==> src/rtl/clk_gen_pkg.sv <==
// rtl/clk_gen_pkg.sv - shared types and constants for the multi-channel clock/strobe generator
// Contents: mode_e (host-visible channel mode), ch_state_e (channel run state),
//           MIN_DIV (smallest legal period), cfg_t (raw host config record),
//           decode_mode() (maps the 2-bit mode field, reserved code -> OFF).
package clk_gen_pkg;

  localparam int MIN_DIV      = 2;
  localparam int DEF_DIV_BITS = 32;
  localparam int DEF_CNT_BITS = 32;

  typedef enum logic [1:0] {
    MODE_OFF   = 2'b00,
    MODE_AUTO  = 2'b01,
    MODE_BURST = 2'b10
  } mode_e;

  typedef enum logic [1:0] {
    ST_OFF   = 2'b00,
    ST_AUTO  = 2'b01,
    ST_BURST = 2'b10
  } ch_state_e;

  // Raw config record as written by the host at default field widths.
  typedef struct packed {
    mode_e                    mode;
    logic [DEF_DIV_BITS-1:0]  div;
    logic [DEF_DIV_BITS-1:0]  high;
    logic [DEF_CNT_BITS-1:0]  count;
  } cfg_t;

  function automatic mode_e decode_mode(input logic [1:0] raw);
    case (raw)
      2'b01:   decode_mode = MODE_AUTO;
      2'b10:   decode_mode = MODE_BURST;
      default: decode_mode = MODE_OFF;
    endcase
  endfunction

endpackage

==> src/rtl/clk_gen_channel.sv <==
// rtl/clk_gen_channel.sv - one generator channel: phase/burst counters, shadow config, output flops
// Ports: clk, rst_n (async, active low), en (run/freeze),
//        cfg_we/cfg_mode/cfg_div/cfg_high/cfg_count (write for this channel),
//        clk_o (divided waveform), tick_o (period-start strobe), busy_o (running),
//        pending_o (shadow config waiting), done_o (burst-complete strobe).
module clk_gen_channel
  import clk_gen_pkg::*;
#(
  parameter int DIV_BITS = 32,
  parameter int CNT_BITS = 32
) (
  input  logic                clk,
  input  logic                rst_n,
  input  logic                en,
  input  logic                cfg_we,
  input  logic [1:0]          cfg_mode,
  input  logic [DIV_BITS-1:0] cfg_div,
  input  logic [DIV_BITS-1:0] cfg_high,
  input  logic [CNT_BITS-1:0] cfg_count,
  output logic                clk_o,
  output logic                tick_o,
  output logic                busy_o,
  output logic                pending_o,
  output logic                done_o
);

  // Config held in effective form: period and high time already clamped.
  typedef struct packed {
    mode_e               mode;
    logic [DIV_BITS-1:0] p;
    logic [DIV_BITS-1:0] h;
    logic [CNT_BITS-1:0] count;
  } eff_cfg_t;

  ch_state_e           state_q, state_d;
  logic [DIV_BITS-1:0] ph_q, ph_d;
  logic [DIV_BITS-1:0] p_q, p_d;
  logic [DIV_BITS-1:0] h_q, h_d;
  logic [CNT_BITS-1:0] rem_q, rem_d;
  logic                clk_q, clk_d;
  logic                tick_q, tick_d;
  logic                done_q, done_d;
  eff_cfg_t            shd_q, shd_d;
  logic                shd_vld_q, shd_vld_d;

  eff_cfg_t            in_cfg;
  eff_cfg_t            apply_cfg;
  logic                apply_req;
  logic                running;
  logic                boundary;
  logic                ld_go;
  ch_state_e           ld_state;

  // Clamp incoming fields; H stays in 1..P-1 so every period has a high and a low cycle.
  always_comb begin
    in_cfg.mode  = decode_mode(cfg_mode);
    in_cfg.p     = (cfg_div < DIV_BITS'(MIN_DIV)) ? DIV_BITS'(MIN_DIV) : cfg_div;
    in_cfg.count = cfg_count;
    if (cfg_high == '0) begin
      in_cfg.h = in_cfg.p >> 1;
    end else if (cfg_high >= in_cfg.p) begin
      in_cfg.h = in_cfg.p - DIV_BITS'(1);
    end else begin
      in_cfg.h = cfg_high;
    end
  end

  // A write in the same cycle as a load point wins over an older shadow.
  always_comb begin
    apply_cfg = cfg_we ? in_cfg : shd_q;
    apply_req = cfg_we | shd_vld_q;
    running   = (state_q != ST_OFF);
    boundary  = running && (ph_q == p_q - DIV_BITS'(1));
    ld_go     = (apply_cfg.mode == MODE_AUTO) ||
                ((apply_cfg.mode == MODE_BURST) && (apply_cfg.count != '0));
    if (!ld_go) begin
      ld_state = ST_OFF;
    end else if (apply_cfg.mode == MODE_AUTO) begin
      ld_state = ST_AUTO;
    end else begin
      ld_state = ST_BURST;
    end
  end

  always_comb begin
    state_d   = state_q;
    ph_d      = ph_q;
    p_d       = p_q;
    h_d       = h_q;
    rem_d     = rem_q;
    clk_d     = clk_q;
    tick_d    = 1'b0;
    done_d    = 1'b0;
    shd_d     = shd_q;
    shd_vld_d = shd_vld_q;

    if (cfg_we) begin
      shd_d     = in_cfg;
      shd_vld_d = 1'b1;
    end

    // With en low everything holds; the shadow still captures writes.
    if (en) begin
      if (!running || boundary) begin
        if (apply_req) begin
          state_d   = ld_state;
          p_d       = apply_cfg.p;
          h_d       = apply_cfg.h;
          rem_d     = apply_cfg.count;
          ph_d      = '0;
          clk_d     = ld_go;
          tick_d    = ld_go;
          shd_vld_d = 1'b0;
        end else if (running) begin
          ph_d = '0;
          if ((state_q == ST_BURST) && (rem_q == CNT_BITS'(1))) begin
            state_d = ST_OFF;
            clk_d   = 1'b0;
            done_d  = 1'b1;
          end else begin
            clk_d  = 1'b1;
            tick_d = 1'b1;
            if (state_q == ST_BURST) begin
              rem_d = rem_q - CNT_BITS'(1);
            end
          end
        end
      end else begin
        ph_d  = ph_q + DIV_BITS'(1);
        clk_d = (ph_d < h_q);
      end
    end
  end

  always_ff @(posedge clk or negedge rst_n) begin
    if (!rst_n) begin
      state_q   <= ST_OFF;
      ph_q      <= '0;
      p_q       <= DIV_BITS'(MIN_DIV);
      h_q       <= DIV_BITS'(1);
      rem_q     <= '0;
      clk_q     <= 1'b0;
      tick_q    <= 1'b0;
      done_q    <= 1'b0;
      shd_q     <= '0;
      shd_vld_q <= 1'b0;
    end else begin
      state_q   <= state_d;
      ph_q      <= ph_d;
      p_q       <= p_d;
      h_q       <= h_d;
      rem_q     <= rem_d;
      clk_q     <= clk_d;
      tick_q    <= tick_d;
      done_q    <= done_d;
      shd_q     <= shd_d;
      shd_vld_q <= shd_vld_d;
    end
  end

  // Strobes are masked by en so a freeze suppresses them from its first cycle.
  assign clk_o     = clk_q;
  assign tick_o    = tick_q & en;
  assign done_o    = done_q & en;
  assign busy_o    = (state_q != ST_OFF);
  assign pending_o = shd_vld_q;

endmodule

==> src/rtl/clk_gen_multi.sv <==
// rtl/clk_gen_multi.sv - N_CH-channel clock/strobe generator top
// Ports: clk, rst_n (async, active low), en (global run enable),
//        cfg_we/cfg_ch/cfg_mode/cfg_div/cfg_high/cfg_count (config write; cfg_ch >= N_CH ignored),
//        clk_o/tick_o/busy_o/pending_o/done_o (one bit per channel).
module clk_gen_multi
  import clk_gen_pkg::*;
#(
  parameter int N_CH     = 4,
  parameter int DIV_BITS = 32,
  parameter int CNT_BITS = 32,
  localparam int CH_W    = (N_CH > 1) ? $clog2(N_CH) : 1
) (
  input  logic                clk,
  input  logic                rst_n,
  input  logic                en,
  input  logic                cfg_we,
  input  logic [CH_W-1:0]     cfg_ch,
  input  logic [1:0]          cfg_mode,
  input  logic [DIV_BITS-1:0] cfg_div,
  input  logic [DIV_BITS-1:0] cfg_high,
  input  logic [CNT_BITS-1:0] cfg_count,
  output logic [N_CH-1:0]     clk_o,
  output logic [N_CH-1:0]     tick_o,
  output logic [N_CH-1:0]     busy_o,
  output logic [N_CH-1:0]     pending_o,
  output logic [N_CH-1:0]     done_o
);

  logic [N_CH-1:0] ch_we;

  // Codes beyond the last channel match no index, so those writes fall away.
  always_comb begin
    ch_we = '0;
    for (int i = 0; i < N_CH; i++) begin
      ch_we[i] = cfg_we && (cfg_ch == CH_W'(i));
    end
  end

  for (genvar g = 0; g < N_CH; g++) begin : g_ch
    clk_gen_channel #(
      .DIV_BITS (DIV_BITS),
      .CNT_BITS (CNT_BITS)
    ) u_ch (
      .clk       (clk),
      .rst_n     (rst_n),
      .en        (en),
      .cfg_we    (ch_we[g]),
      .cfg_mode  (cfg_mode),
      .cfg_div   (cfg_div),
      .cfg_high  (cfg_high),
      .cfg_count (cfg_count),
      .clk_o     (clk_o[g]),
      .tick_o    (tick_o[g]),
      .busy_o    (busy_o[g]),
      .pending_o (pending_o[g]),
      .done_o    (done_o[g])
    );
  end

endmodule

==> config.mk <==
export PLATFORM = ihp-sg13g2
export DESIGN_NAME = clk_gen_multi
export DESIGN_NICKNAME = d
export VERILOG_FILES = /design/src/rtl/clk_gen_pkg.sv /design/src/rtl/clk_gen_channel.sv /design/src/rtl/clk_gen_multi.sv
export SDC_FILE = /design/constraint.sdc
export NUM_CORES = 2
export LEC_CHECK = 0
export BUFFER_PORTS_ARGS = -buffer_cell sg13g2_buf_4
export CAP_MARGIN = 20
export CELL_PAD_IN_SITES_DETAIL_PLACEMENT = 1
export CELL_PAD_IN_SITES_GLOBAL_PLACEMENT = 1
export CORE_ASPECT_RATIO = 0.75
export CORE_UTILIZATION = 46
export DETAILED_ROUTE_END_ITERATION = 7
export PLACE_DENSITY_LB_ADDON = 0.1
export SETUP_SLACK_MARGIN = 0.5
export SLEW_MARGIN = 20
export SYNTH_ARGS = -nofsm -noshare
export SYNTH_HDL_FRONTEND = slang
export SYNTH_SLANG_ARGS = --single-unit
==> constraint.sdc <==
create_clock -name clk -period 2.5 [get_ports clk]
set_clock_uncertainty 0.1 [all_clocks]
set_input_delay 0.5 -clock clk [delete_from_list [all_inputs] [get_ports clk]]
set_output_delay 0.5 -clock clk [all_outputs]
set_load 0.02 [all_outputs]
==> ihp-sg13g2_excerpts/config.mk <==
# From ihp-sg13g2/config.mk (excerpt)
# A value set with ?= is a default, which the design's own settings replace.
export DONT_USE_CELLS += \
sg13g2_lgcp_1 \
sg13g2_sighold \
sg13g2_slgcp_1 \
sg13g2_dfrbp_2
export IO_PLACER_V ?= Metal2
export IO_PLACER_H ?= Metal3
export CORE_MARGIN ?= 17.5
export PLACE_DENSITY ?= 0.65
export MIN_ROUTING_LAYER    ?= Metal2
export MAX_ROUTING_LAYER    ?= Metal5
==> ihp-sg13g2_excerpts/tech.lef <==
# From ihp-sg13g2/lef/sg13g2_tech.lef (excerpt)
LAYER Metal1
  TYPE ROUTING ;
  DIRECTION HORIZONTAL ;
  PITCH 0.42 ;
  WIDTH 0.16 ;
END Metal1
LAYER Metal2
  TYPE ROUTING ;
  DIRECTION VERTICAL ;
  PITCH 0.48 ;
  WIDTH 0.20 ;
END Metal2
LAYER Metal3
  TYPE ROUTING ;
  DIRECTION HORIZONTAL ;
  PITCH 0.42 ;
  WIDTH 0.20 ;
END Metal3
LAYER Metal4
  TYPE ROUTING ;
  DIRECTION VERTICAL ;
  PITCH 0.48 ;
  WIDTH 0.20 ;
END Metal4
LAYER Metal5
  TYPE ROUTING ;
  DIRECTION HORIZONTAL ;
  PITCH 0.42 ;
  WIDTH 0.20 ;
END Metal5
# From ihp-sg13g2/lef/sg13g2_stdcell.lef (excerpt)
SITE CoreSite
  CLASS CORE ;
  SIZE 0.48 BY 3.78 ;
END CoreSite
==> ihp-sg13g2_excerpts/setRC.tcl <==
# From ihp-sg13g2/setRC.tcl (excerpt)
# Resistance in kohm and capacitance in pF, per um of wire. Final timing uses extracted values instead.
set_layer_rc -layer Metal2 -resistance 2.53519E-03 -capacitance 1.69121E-04
set_layer_rc -layer Metal3 -resistance 1.54329E-03 -capacitance 1.82832E-04
set_layer_rc -layer Metal4 -resistance 6.31424E-04 -capacitance 1.66454E-04
set_layer_rc -layer Metal5 -resistance 6.84051E-04 -capacitance 8.57431E-05
set_wire_rc -signal -resistance 2.07259E-03 -capacitance 1.73072E-04
set_wire_rc -clock -resistance 2.48603E-03 -capacitance 1.44812E-04
==> ihp-sg13g2_excerpts/cells.lib <==
/* Parts of the Liberty data used for synthesis and timing (excerpt, values as in the source).
   Cells: for some kinds of gate, the type with the most instances after synthesis. It also covers
   part of the worst setup path after layout. Delay tables are given for some arcs of that path, cut
   to the rows and columns near its slews and loads. Of an arc's conditions, only those that set its
   delay on the path are kept. Other cells, attributes and tables are omitted. */
/* ihp-sg13g2/lib/sg13g2_stdcell_typ_1p20V_25C.lib */
library (sg13g2_stdcell_typ_1p20V_25C) {
  delay_model : table_lookup;
  capacitive_load_unit (1,pf);
  leakage_power_unit : "1pW";
  time_unit : "1ns";
  voltage_unit : "1V";
  nom_temperature : 25;
  nom_voltage : 1.2;
  operating_conditions (sg13g2_stdcell_typ_1p20V_25C) {
    process : 1;
    temperature : 25;
    voltage : 1.2;
  }
  lu_table_template (TIMING_DELAY_7x7ds1) {
    variable_1 : input_net_transition;
    variable_2 : total_output_net_capacitance;
  }
  cell (sg13g2_a221oi_1) {
    area : 14.5152;
    pin (Y) {
      direction : "output";
      function : "!((A1*A2)+(B1*B2)+C1)";
      max_capacitance : 0.3;
      timing () {
        related_pin : "A2";
        timing_sense : negative_unate;
        timing_type : combinational;
        when : "(A1 * B1 * !B2 * !C1)";
        cell_rise (TIMING_DELAY_7x7ds1) {
          index_1 ("0.0186, 0.0966");
          index_2 ("0.001, 0.0234");
          values ( \
            "0.118621, 0.318279", \
            "0.148888, 0.349803" \
          );
        }
      }
    }
    pin (A1) {
      direction : "input";
      capacitance : 0.00296655;
    }
    pin (A2) {
      direction : "input";
      capacitance : 0.00300247;
    }
    pin (B1) {
      direction : "input";
      capacitance : 0.00292453;
    }
    pin (B2) {
      direction : "input";
      capacitance : 0.00302059;
    }
    pin (C1) {
      direction : "input";
      capacitance : 0.0028559;
    }
  }
  cell (sg13g2_buf_1) {
    area : 7.2576;
    cell_leakage_power : 110.317;
    pin (X) {
      direction : "output";
      function : "A";
      max_capacitance : 0.3;
    }
    pin (A) {
      direction : "input";
      capacitance : 0.00226339;
    }
  }
  cell (sg13g2_buf_8) {
    area : 23.5872;
    pin (X) {
      direction : "output";
      function : "A";
      max_capacitance : 2.4;
      timing () {
        related_pin : "A";
        timing_sense : positive_unate;
        timing_type : combinational;
        cell_fall (TIMING_DELAY_7x7ds1) {
          index_1 ("0.0186, 0.0966");
          index_2 ("0.001, 0.1872");
          values ( \
            "0.0630408, 0.128584", \
            "0.100198, 0.166951" \
          );
        }
      }
    }
    pin (A) {
      direction : "input";
      capacitance : 0.00856578;
    }
  }
  cell (sg13g2_dfrbpq_1) {
    area : 48.9888;
    cell_leakage_power : 510.516;
    pin (Q) {
      direction : "output";
      function : "IQ";
      max_capacitance : 0.3;
    }
    pin (CLK) {
      direction : "input";
      capacitance : 0.00276968;
    }
    pin (D) {
      direction : "input";
      capacitance : 0.00141962;
    }
    pin (RESET_B) {
      direction : "input";
      capacitance : 0.00508666;
    }
    ff (IQ,IQN) {
      clear : "RESET_B'";
      clocked_on : "CLK";
      next_state : "D";
    }
  }
  cell (sg13g2_mux2_1) {
    area : 18.144;
    cell_leakage_power : 246.339;
    pin (X) {
      direction : "output";
      function : "(!S*A0)+(S*A1)";
      max_capacitance : 0.3;
    }
    pin (A0) {
      direction : "input";
      capacitance : 0.00278055;
    }
    pin (A1) {
      direction : "input";
      capacitance : 0.00288461;
    }
    pin (S) {
      direction : "input";
      capacitance : 0.00505031;
    }
  }
  cell (sg13g2_nand4_1) {
    area : 10.8864;
    pin (Y) {
      direction : "output";
      function : "!(A*B*C*D)";
      max_capacitance : 0.3;
      timing () {
        related_pin : "C";
        timing_sense : negative_unate;
        timing_type : combinational;
        cell_fall (TIMING_DELAY_7x7ds1) {
          index_1 ("0.0186, 0.0966");
          index_2 ("0.001, 0.0234, 0.039");
          values ( \
            "0.0791897, 0.257114, 0.379621", \
            "0.10484, 0.287102, 0.410026" \
          );
        }
      }
    }
    pin (A) {
      direction : "input";
      capacitance : 0.00287103;
    }
    pin (B) {
      direction : "input";
      capacitance : 0.00301034;
    }
    pin (C) {
      direction : "input";
      capacitance : 0.00302907;
    }
    pin (D) {
      direction : "input";
      capacitance : 0.00299934;
    }
  }
  cell (sg13g2_nor4_2) {
    area : 21.7728;
    pin (Y) {
      direction : "output";
      function : "!(A+B+C+D)";
      max_capacitance : 0.6;
      timing () {
        related_pin : "B";
        timing_sense : negative_unate;
        timing_type : combinational;
        cell_rise (TIMING_DELAY_7x7ds1) {
          index_1 ("0.0186, 0.0966");
          index_2 ("0.001, 0.0468, 0.078");
          values ( \
            "0.106402, 0.381209, 0.565723", \
            "0.131772, 0.407908, 0.592791" \
          );
        }
      }
    }
    pin (A) {
      direction : "input";
      capacitance : 0.00575888;
    }
    pin (B) {
      direction : "input";
      capacitance : 0.00571716;
    }
    pin (C) {
      direction : "input";
      capacitance : 0.00567206;
    }
    pin (D) {
      direction : "input";
      capacitance : 0.00553397;
    }
  }
  cell (sg13g2_o21ai_1) {
    area : 9.072;
    cell_leakage_power : 126.64;
    pin (Y) {
      direction : "output";
      function : "!((A1+A2)*B1)";
      max_capacitance : 0.3;
      timing () {
        related_pin : "A2";
        timing_sense : negative_unate;
        timing_type : combinational;
        cell_rise (TIMING_DELAY_7x7ds1) {
          index_1 ("0.0186, 0.0966");
          index_2 ("0.001, 0.0234");
          values ( \
            "0.0584838, 0.216364", \
            "0.0878974, 0.251992" \
          );
        }
      }
    }
    pin (A1) {
      direction : "input";
      capacitance : 0.00337155;
    }
    pin (A2) {
      direction : "input";
      capacitance : 0.0033406;
    }
    pin (B1) {
      direction : "input";
      capacitance : 0.00320963;
    }
  }
}
======== Yosys cells after proc, flatten, opt, wreduce, memory -nomap -nowiden ========
Index checks and enable logic that the tools add are counted.
Widths: inputs -> output; s select.
operators by class
  reductions and logical operators ........ 66
  $lt $le $gt $ge ......................... 6
  multiplexer cells ....................... 124
  eq/ne operators ......................... 33
  bitwise logic cells ..................... 12
  add/subtract/negate cells ............... 13
operator list
  operator               number
  $mux 32                31
  $mux 98                4
  $sub 32x1->32 const B  9
  $add 32x1->32 const B  4
  $eq 32x1->1 const B    4
  $eq 32x32->1           4
  $lt 32x32->1           4
  $reduce_bool 32->1     4
  $mux 1                 68
  $mux 2                 20
  $ge 32x32->1           1
  $logic_not 32->1       1
  $lt 32x2->1 const B    1
  $reduce_bool 2->1      16
  $eq 2x2->1 const B     11
  $reduce_and 5->1       4
  $logic_and 1x1->1      16
  $reduce_and 4->1       4
  $eq 2x1->1 const B     6
  $ne 3x1->1 const B     4
  $reduce_and 3->1       4
  $and 1x1->1            8
  $logic_or 1x1->1       8
  $ne 2x1->1 const B     4
  5 further kinds        14
word-level totals
  word-level logic and storage cells ...... 306
  input bits .............................. 104
  register bits ........................... 928

======== Depth between registers and ports, before layout ========
  depth after elaboration ................. 12
  gate-level depth with buffers ........... 20
  mapped depth without buffers ............ 11

======== Modules after synthesis ========
Synthesis repeated with hierarchy kept, for this count alone.
unflattened totals
  cells, all modules ...................... 7446
  area, all modules ....................... 113767.3 um^2
by module, submodules not included
  module                           sequential area each (um^2)  times used  cells each  area an instance (um^2)
  clk_gen_channel at g_ch[0].u_ch  11365.4                      1           1935        29311.5
  clk_gen_channel at g_ch[1].u_ch  11365.4                      1           1888        28556.0
  clk_gen_channel at g_ch[3].u_ch  11365.4                      1           1858        28510.4
  clk_gen_channel at g_ch[2].u_ch  11365.4                      1           1759        27327.7
  clk_gen_multi                    0.0                          1           6           61.7

======== Worst setup path after synthesis ========
No wires, ideal clock.
  kind .................................... input port to flip-flop
  start point ............................. in cfg_div[12]
  end point ............................... reg g_ch[2].u_ch.h_q[24]
  data arrival time ....................... 2.337 ns
  slack ................................... -0.055 ns
  buffers on the path ..................... 7
  stages .................................. 17
  setup time .............................. 0.119 ns
  required time ........................... 2.281 ns
  cell sequence ........................... buf_4 -> nor4_1 -> and4_1 -> buf_2 -> nand4_1 -> buf_1 -> nand3b_1 -> a22oi_1 -> o21ai_1 -> and4_1 -> buf_2 -> buf_4 -> buf_4 -> mux2_1 -> buf_2 -> o21ai_1 -> mux2_1
RTL lines
  element               RTL line                RTL
  start, declared       clk_gen_multi.sv:19     input logic [DIV_BITS-1:0] cfg_div,
  end signal, assigned  clk_gen_channel.sv:140  h_q <= DIV_BITS'(1);
  end signal, assigned  clk_gen_channel.sv:151  h_q <= h_d;
  end, declared         clk_gen_channel.sv:38   logic [DIV_BITS-1:0] h_q, h_d;

======== Final worst setup path ========
  start point ............................. reg g_ch[1].u_ch.p_q[9]
  end point ............................... reg g_ch[1].u_ch.rem_q[2]
between the ends
  word-level cells in the longest chain between the ends .. 5
RTL lines
  element                     RTL line                RTL
  start, declared             clk_gen_channel.sv:37   logic [DIV_BITS-1:0] p_q, p_d;
  start signal, assigned      clk_gen_channel.sv:139  p_q <= DIV_BITS'(MIN_DIV);
  start signal, assigned      clk_gen_channel.sv:150  p_q <= p_d;
  $sub 32x1->32               clk_gen_channel.sv:73   boundary = running && (ph_q == p_q - DIV_BITS'(1));
  $eq 32x32->1                clk_gen_channel.sv:73
  $logic_and 1x1->1           clk_gen_channel.sv:73
  $logic_or 1x1->1            clk_gen_channel.sv:104  if (!running || boundary) begin
  $reduce_and 5->1 (no line)  -
  end signal, assigned        clk_gen_channel.sv:152  rem_q <= rem_d;
  end, declared               clk_gen_channel.sv:39   logic [CNT_BITS-1:0] rem_q, rem_d;
No other way between the ends.
A chain may end at the register's enable or synchronous reset.

======== The excerpt's cells in the synthesized netlist ========
instances and area
  cell type         number  area (um^2)
  dfrbpq_1          928     45461.6
  o21ai_1           714     6477.4
  buf_1             617     4477.9
  mux2_1            474     8600.3
  nand4_1           105     1143.1
  a221oi_1          75      1088.6
  buf_8             34      802.0
  nor4_2            18      391.9
  other types (28)  3359    31148.9
  all cells         6324    99591.7

======== Worst setup path after layout, arc by arc ========
With extracted wires. A load is pins plus wire; the timer also models wire resistance, so a delay can differ from the table's value at that load.
launch
  kind .................................... flip-flop to flip-flop
  launch clock arrival .................... 0.4092 ns
arcs
  cell type  timing arc  transitions   wire delay to the input (ns)  slew at the input (ns)  output load (pF)  cell delay (ns)  output arrival (ns)
  dfrbpq_2   CLK -> Q    rise -> fall  0.0000                        0.0265                  0.0132            0.1872           0.5964
  nor4_2     B -> Y      fall -> rise  0.0002                        0.0334                  0.0034            0.1254           0.7219
  buf_2      A -> X      rise -> rise  0.0000                        0.0926                  0.0263            0.1305           0.8524
  buf_2      A -> X      rise -> rise  0.0010                        0.0647                  0.0095            0.0912           0.9446
  nand3_1    B -> Y      rise -> fall  0.0001                        0.0322                  0.0037            0.0744           1.0191
  buf_2      A -> X      fall -> fall  0.0000                        0.0814                  0.0186            0.1142           1.1333
  nor4_2     B -> Y      fall -> rise  0.0002                        0.0416                  0.0170            0.2099           1.3434
  nand2_2    A -> Y      rise -> fall  0.0001                        0.1966                  0.0111            0.0960           1.4395
  a221oi_1   A2 -> Y     fall -> rise  0.0002                        0.0707                  0.0047            0.1716           1.6113
  and4_1     B -> X      rise -> rise  0.0000                        0.1265                  0.0119            0.2068           1.8181
  nand4_1    C -> Y      rise -> fall  0.0002                        0.0717                  0.0087            0.1588           1.9771
  buf_1      A -> X      fall -> fall  0.0001                        0.1440                  0.0059            0.1103           2.0874
  nor4_2     D -> Y      fall -> rise  0.0000                        0.0317                  0.0124            0.1351           2.2226
  buf_2      A -> X      rise -> rise  0.0001                        0.1648                  0.0121            0.1323           2.3551
  a21oi_2    B1 -> Y     rise -> fall  0.0002                        0.0410                  0.0113            0.0394           2.3947
  buf_8      A -> X      fall -> fall  0.0001                        0.0768                  0.1215            0.1324           2.5272
  buf_16     A -> X      fall -> fall  0.0016                        0.0621                  0.0364            0.0899           2.6187
  o21ai_1    A2 -> Y     fall -> rise  0.0012                        0.0240                  0.0114            0.1343           2.7542
  o21ai_1    B1 -> Y     rise -> fall  0.0002                        0.1451                  0.0023            0.0658           2.8202
end of the path
  data arrival time ....................... 2.8202 ns
  required time ........................... 2.6913 ns
  slack ................................... -0.1289 ns

==> metrics.txt <==
vias per cell=6.66; synth-to-layout area growth=23.0%; slowest stage cell, crit path=nor4_2; failing checks=fanout limit, setup timing; crit-path cells=nor4_2 -> buf_2 -> buf_2 -> nand3_1 -> buf_2 -> nor4_2 -> nand2_2 -> a221oi_1 -> and4_1 -> nand4_1 -> buf_1 -> nor4_2 -> buf_2 -> a21oi_2 -> buf_8 -> buf_16 -> o21ai_1 -> o21ai_1; register area=between 40,000 and 50,000 um^2; RSZ-0062 raised after global routing=true; Power Dens Cells=477 nW/um^2; Final Hold Vio Count=0; Synth Flop Type=dfrbpq_1; Flop pwr share=between 40% and 50%; TNS Setup=-13.62 ns; Critical R2R Launch=g_ch[1].u_ch.p_q[9]; Vert. Die Dim=438 um; Pwr Total=58.5 mW; Switching Fraction=26.0%; Post-Syn Area=~100,000 um^2; initial antenna violation count=0; max-fanout violation count=1; die width=572 um; Crit path arrival time=2.82 ns; Finished Core Util=57.0%; Top Ports=124; clk sinks=928; via count=approximately 49,000; status=complete, but fails checks; total gr overflow=0; most frequent CP cell=buf_2; CP Buf/Inv Count=7; max incr delay on CP=0.21 ns; worst setup path startpoint=g_ch[1].u_ch.p_q[9]; multi-input combinational cell area=46,600 um^2; CP Max Fanout=7; DR WL/cell=37.8 um; NetSw=roughly 15 mW; maximum VDD drop=0.0102 V; 1st-iter DRT viols=2,718; final non-filler cell total=7,425; cell taking the most area after synthesis=dfrbpq_1; worst rel slew slack=between 80 and 90%; proportion of layout cells with a drive suffix above 1=14.9%; Leakage=6030 nW; mean post-synth cell area=around 16 um^2; Tmin final=2.63 ns; design area=122,000 um^2; first-pass GRT wire length=around 400,000 um; # rows=around 110; CP Class=flop to flop; Worst-Margin Slew=~0.49 ns; Buffers on Ports=123; Area after DPL=107,000 um^2; CTS clk-pin slew, worst paths=0.03 ns; TritonCTS clock tree=done; syn nets=6,428; CP required=2.69 ns; WL final=about 280,000 um; crit path setup slack, layout=-0.129 ns; n_taps=0; Placed Cells=7,008; H-tree depth=5; Routed Metal3 length=139,000 um; hold_sp=g_ch[2].u_ch.shd_q[50]; full die area=251,000 um^2; Hold Path Class=flop to flop; WL Metal2=about 140,000 um; synth cell count leaders=928 x dfrbpq_1, 714 x o21ai_1, 617 x buf_1, 474 x mux2_1, 467 x nor2_1; Startpoint Class=flop; vias in the first global route=52,100; Seq/Total Area, Yosys=a little under half; core area=215,000 um^2; Final ANT Viol Nets=0; Root Buffer=buf_16; Metal4 wire length=6280 um; number of library cell types mapped by synthesis=36; initial cell density of the core=between 40 and 50%; Fill cells=13,700; Gate Count Post-Synth=6,324; Ys Warns=1; Comb pwr share=25.5%; latest clock arrival within the worst-skew pair=0.42 ns; Seq cells post-synth=928; largest net degree at the start of global routing=17; Layout Nets=7,519; FMAX=380 MHz; Initial DRT Pass Iterations=5; DP HPWL=roughly 220,000 um; Total GRT Usage=14.0%; Clk pwr share=26.3%; critical path endpoint category=flop; clock tree buffer depth=4; CP delay by family, top=simple AND/OR/NAND/NOR gates; DRC errors left=0; pins over their slew limit=0; placer congestion estimate=0.483; period utilization=105%; most frequent cell after synthesis=dfrbpq_1; cells taking the most area after synthesis=dfrbpq_1 46%, mux2_1 8.6%, o21ai_1 6.5%; antenna diode count=0; internal power=43.2 mW; top cell type's share of synthesized area=45.6%; Max Cap Viol=0; setup violators final=340; Num CTS Buffers=165
## worst min-delay path: stages (launching register included)
cell      delay [ns]
dfrbpq_1        0.17
nand2_1         0.03
o21ai_1         0.05
## final timing paths
path	end	slack [ns]	depth (start not counted)
setup / recovery	g_ch[1].u_ch.rem_q[2]	-0.13	18
hold / removal	g_ch[2].u_ch.shd_q[50]	0.19	2
setup reg to reg	g_ch[1].u_ch.rem_q[2]	-0.13	18
hold reg to reg	g_ch[2].u_ch.shd_q[50]	0.19	2
max in group asynchronous	g_ch[3].u_ch.shd_q[78]	1.19	5
min in group asynchronous	g_ch[1].u_ch.rem_q[5]	0.33	2
## cell type report
type / instances / area share, %
multi-input cells: 4292 / 38.0
flip-flops and latches: 928 / 37.1
clock buffers: 177 / 6.56
repair buffers: 1776 / 17.1
inverters: 252 / 1.12
## power by group through the flow
stage	clock network [mW]	registers (mW)	logic (mW)
global route	15.9	28.6	16.2
floorplan	0	26.6	9.53
finish	15.4	28.2	14.9
global placement	0	28.1	12.1
CTS	15.3	28.1	14.0
detailed placement	0	28.2	12.5
## timing repair
| action | in CTS | in global routing |
|---|---|---|
| resized for setup | 431 | 225 |
| hold buffers | 0 | 0 |
| pin swaps | 151 | 124 |
| setup buffers | 142 | 98 |
| hold endpoints to repair | 0 | 0 |
| endpoints found under the setup margin | 636 | 678 |
| cloned | 0 | 0 |
## metrics by stage
step | hold slack [ns] | setup WS [ns]
final | 0.190 | -0.129
after global routing | 0.202 | -0.282
after CTS | 0.184 | -0.104
after detailed placement | 0.187 | -0.313
after global placement | 0.181 | -0.302
after floorplan | 0.168 | 0.157
## flip-flops by register name, summed over array words and instances (netlist names)
| name | cells |
|---|---|
| g_ch.u_ch.done_q | 4 |
| g_ch.u_ch.rem_q | 128 |
| g_ch.u_ch.pending_o | 4 |
| g_ch.u_ch.ph_q | 128 |
| g_ch.u_ch.p_q | 128 |
| g_ch.u_ch.state_q | 8 |
| g_ch.u_ch.shd_q | 392 |
| g_ch.u_ch.h_q | 128 |
| g_ch.u_ch.clk_o | 4 |
| g_ch.u_ch.tick_q | 4 |
## cell usage in the layout, fill, tap and decap left out, drive strengths merged
master and n:
a21o 88, nand4 105, nand3 170, dfrbpq 928
a221oi 75, a22oi 116, or4 27, nand2b 148
or3 28, nand2 429, nor3 198, and2 101
nand3b 54, nor2 472, a21oi 413, inv 252
or2 90, and4 37, mux2 474, and3 38
xor2 68, nor2b 128, xnor2 133, nor4 186
o21ai 714, buf 1953
## layer usage
layer	global-route usage (%)	part of all wire (%)
Metal5	0.0551	0.18
Metal4	0.220	2.2
Metal3	25.3	49
Metal2	30.9	48
## kinds of logic after synthesis
logic type / count (synthesis) / synth area share [%]
buffers and inverters: 1104 / 8.94
flip-flops: 928 / 45.6
AO/OA/AOI/OAI: 1406 / 13.8
multiplexers: 474 / 8.64
XOR/XNOR: 201 / 2.93
AND/OR/NAND/NOR: 2211 / 20.1
(Power assumes the default switching activity.)
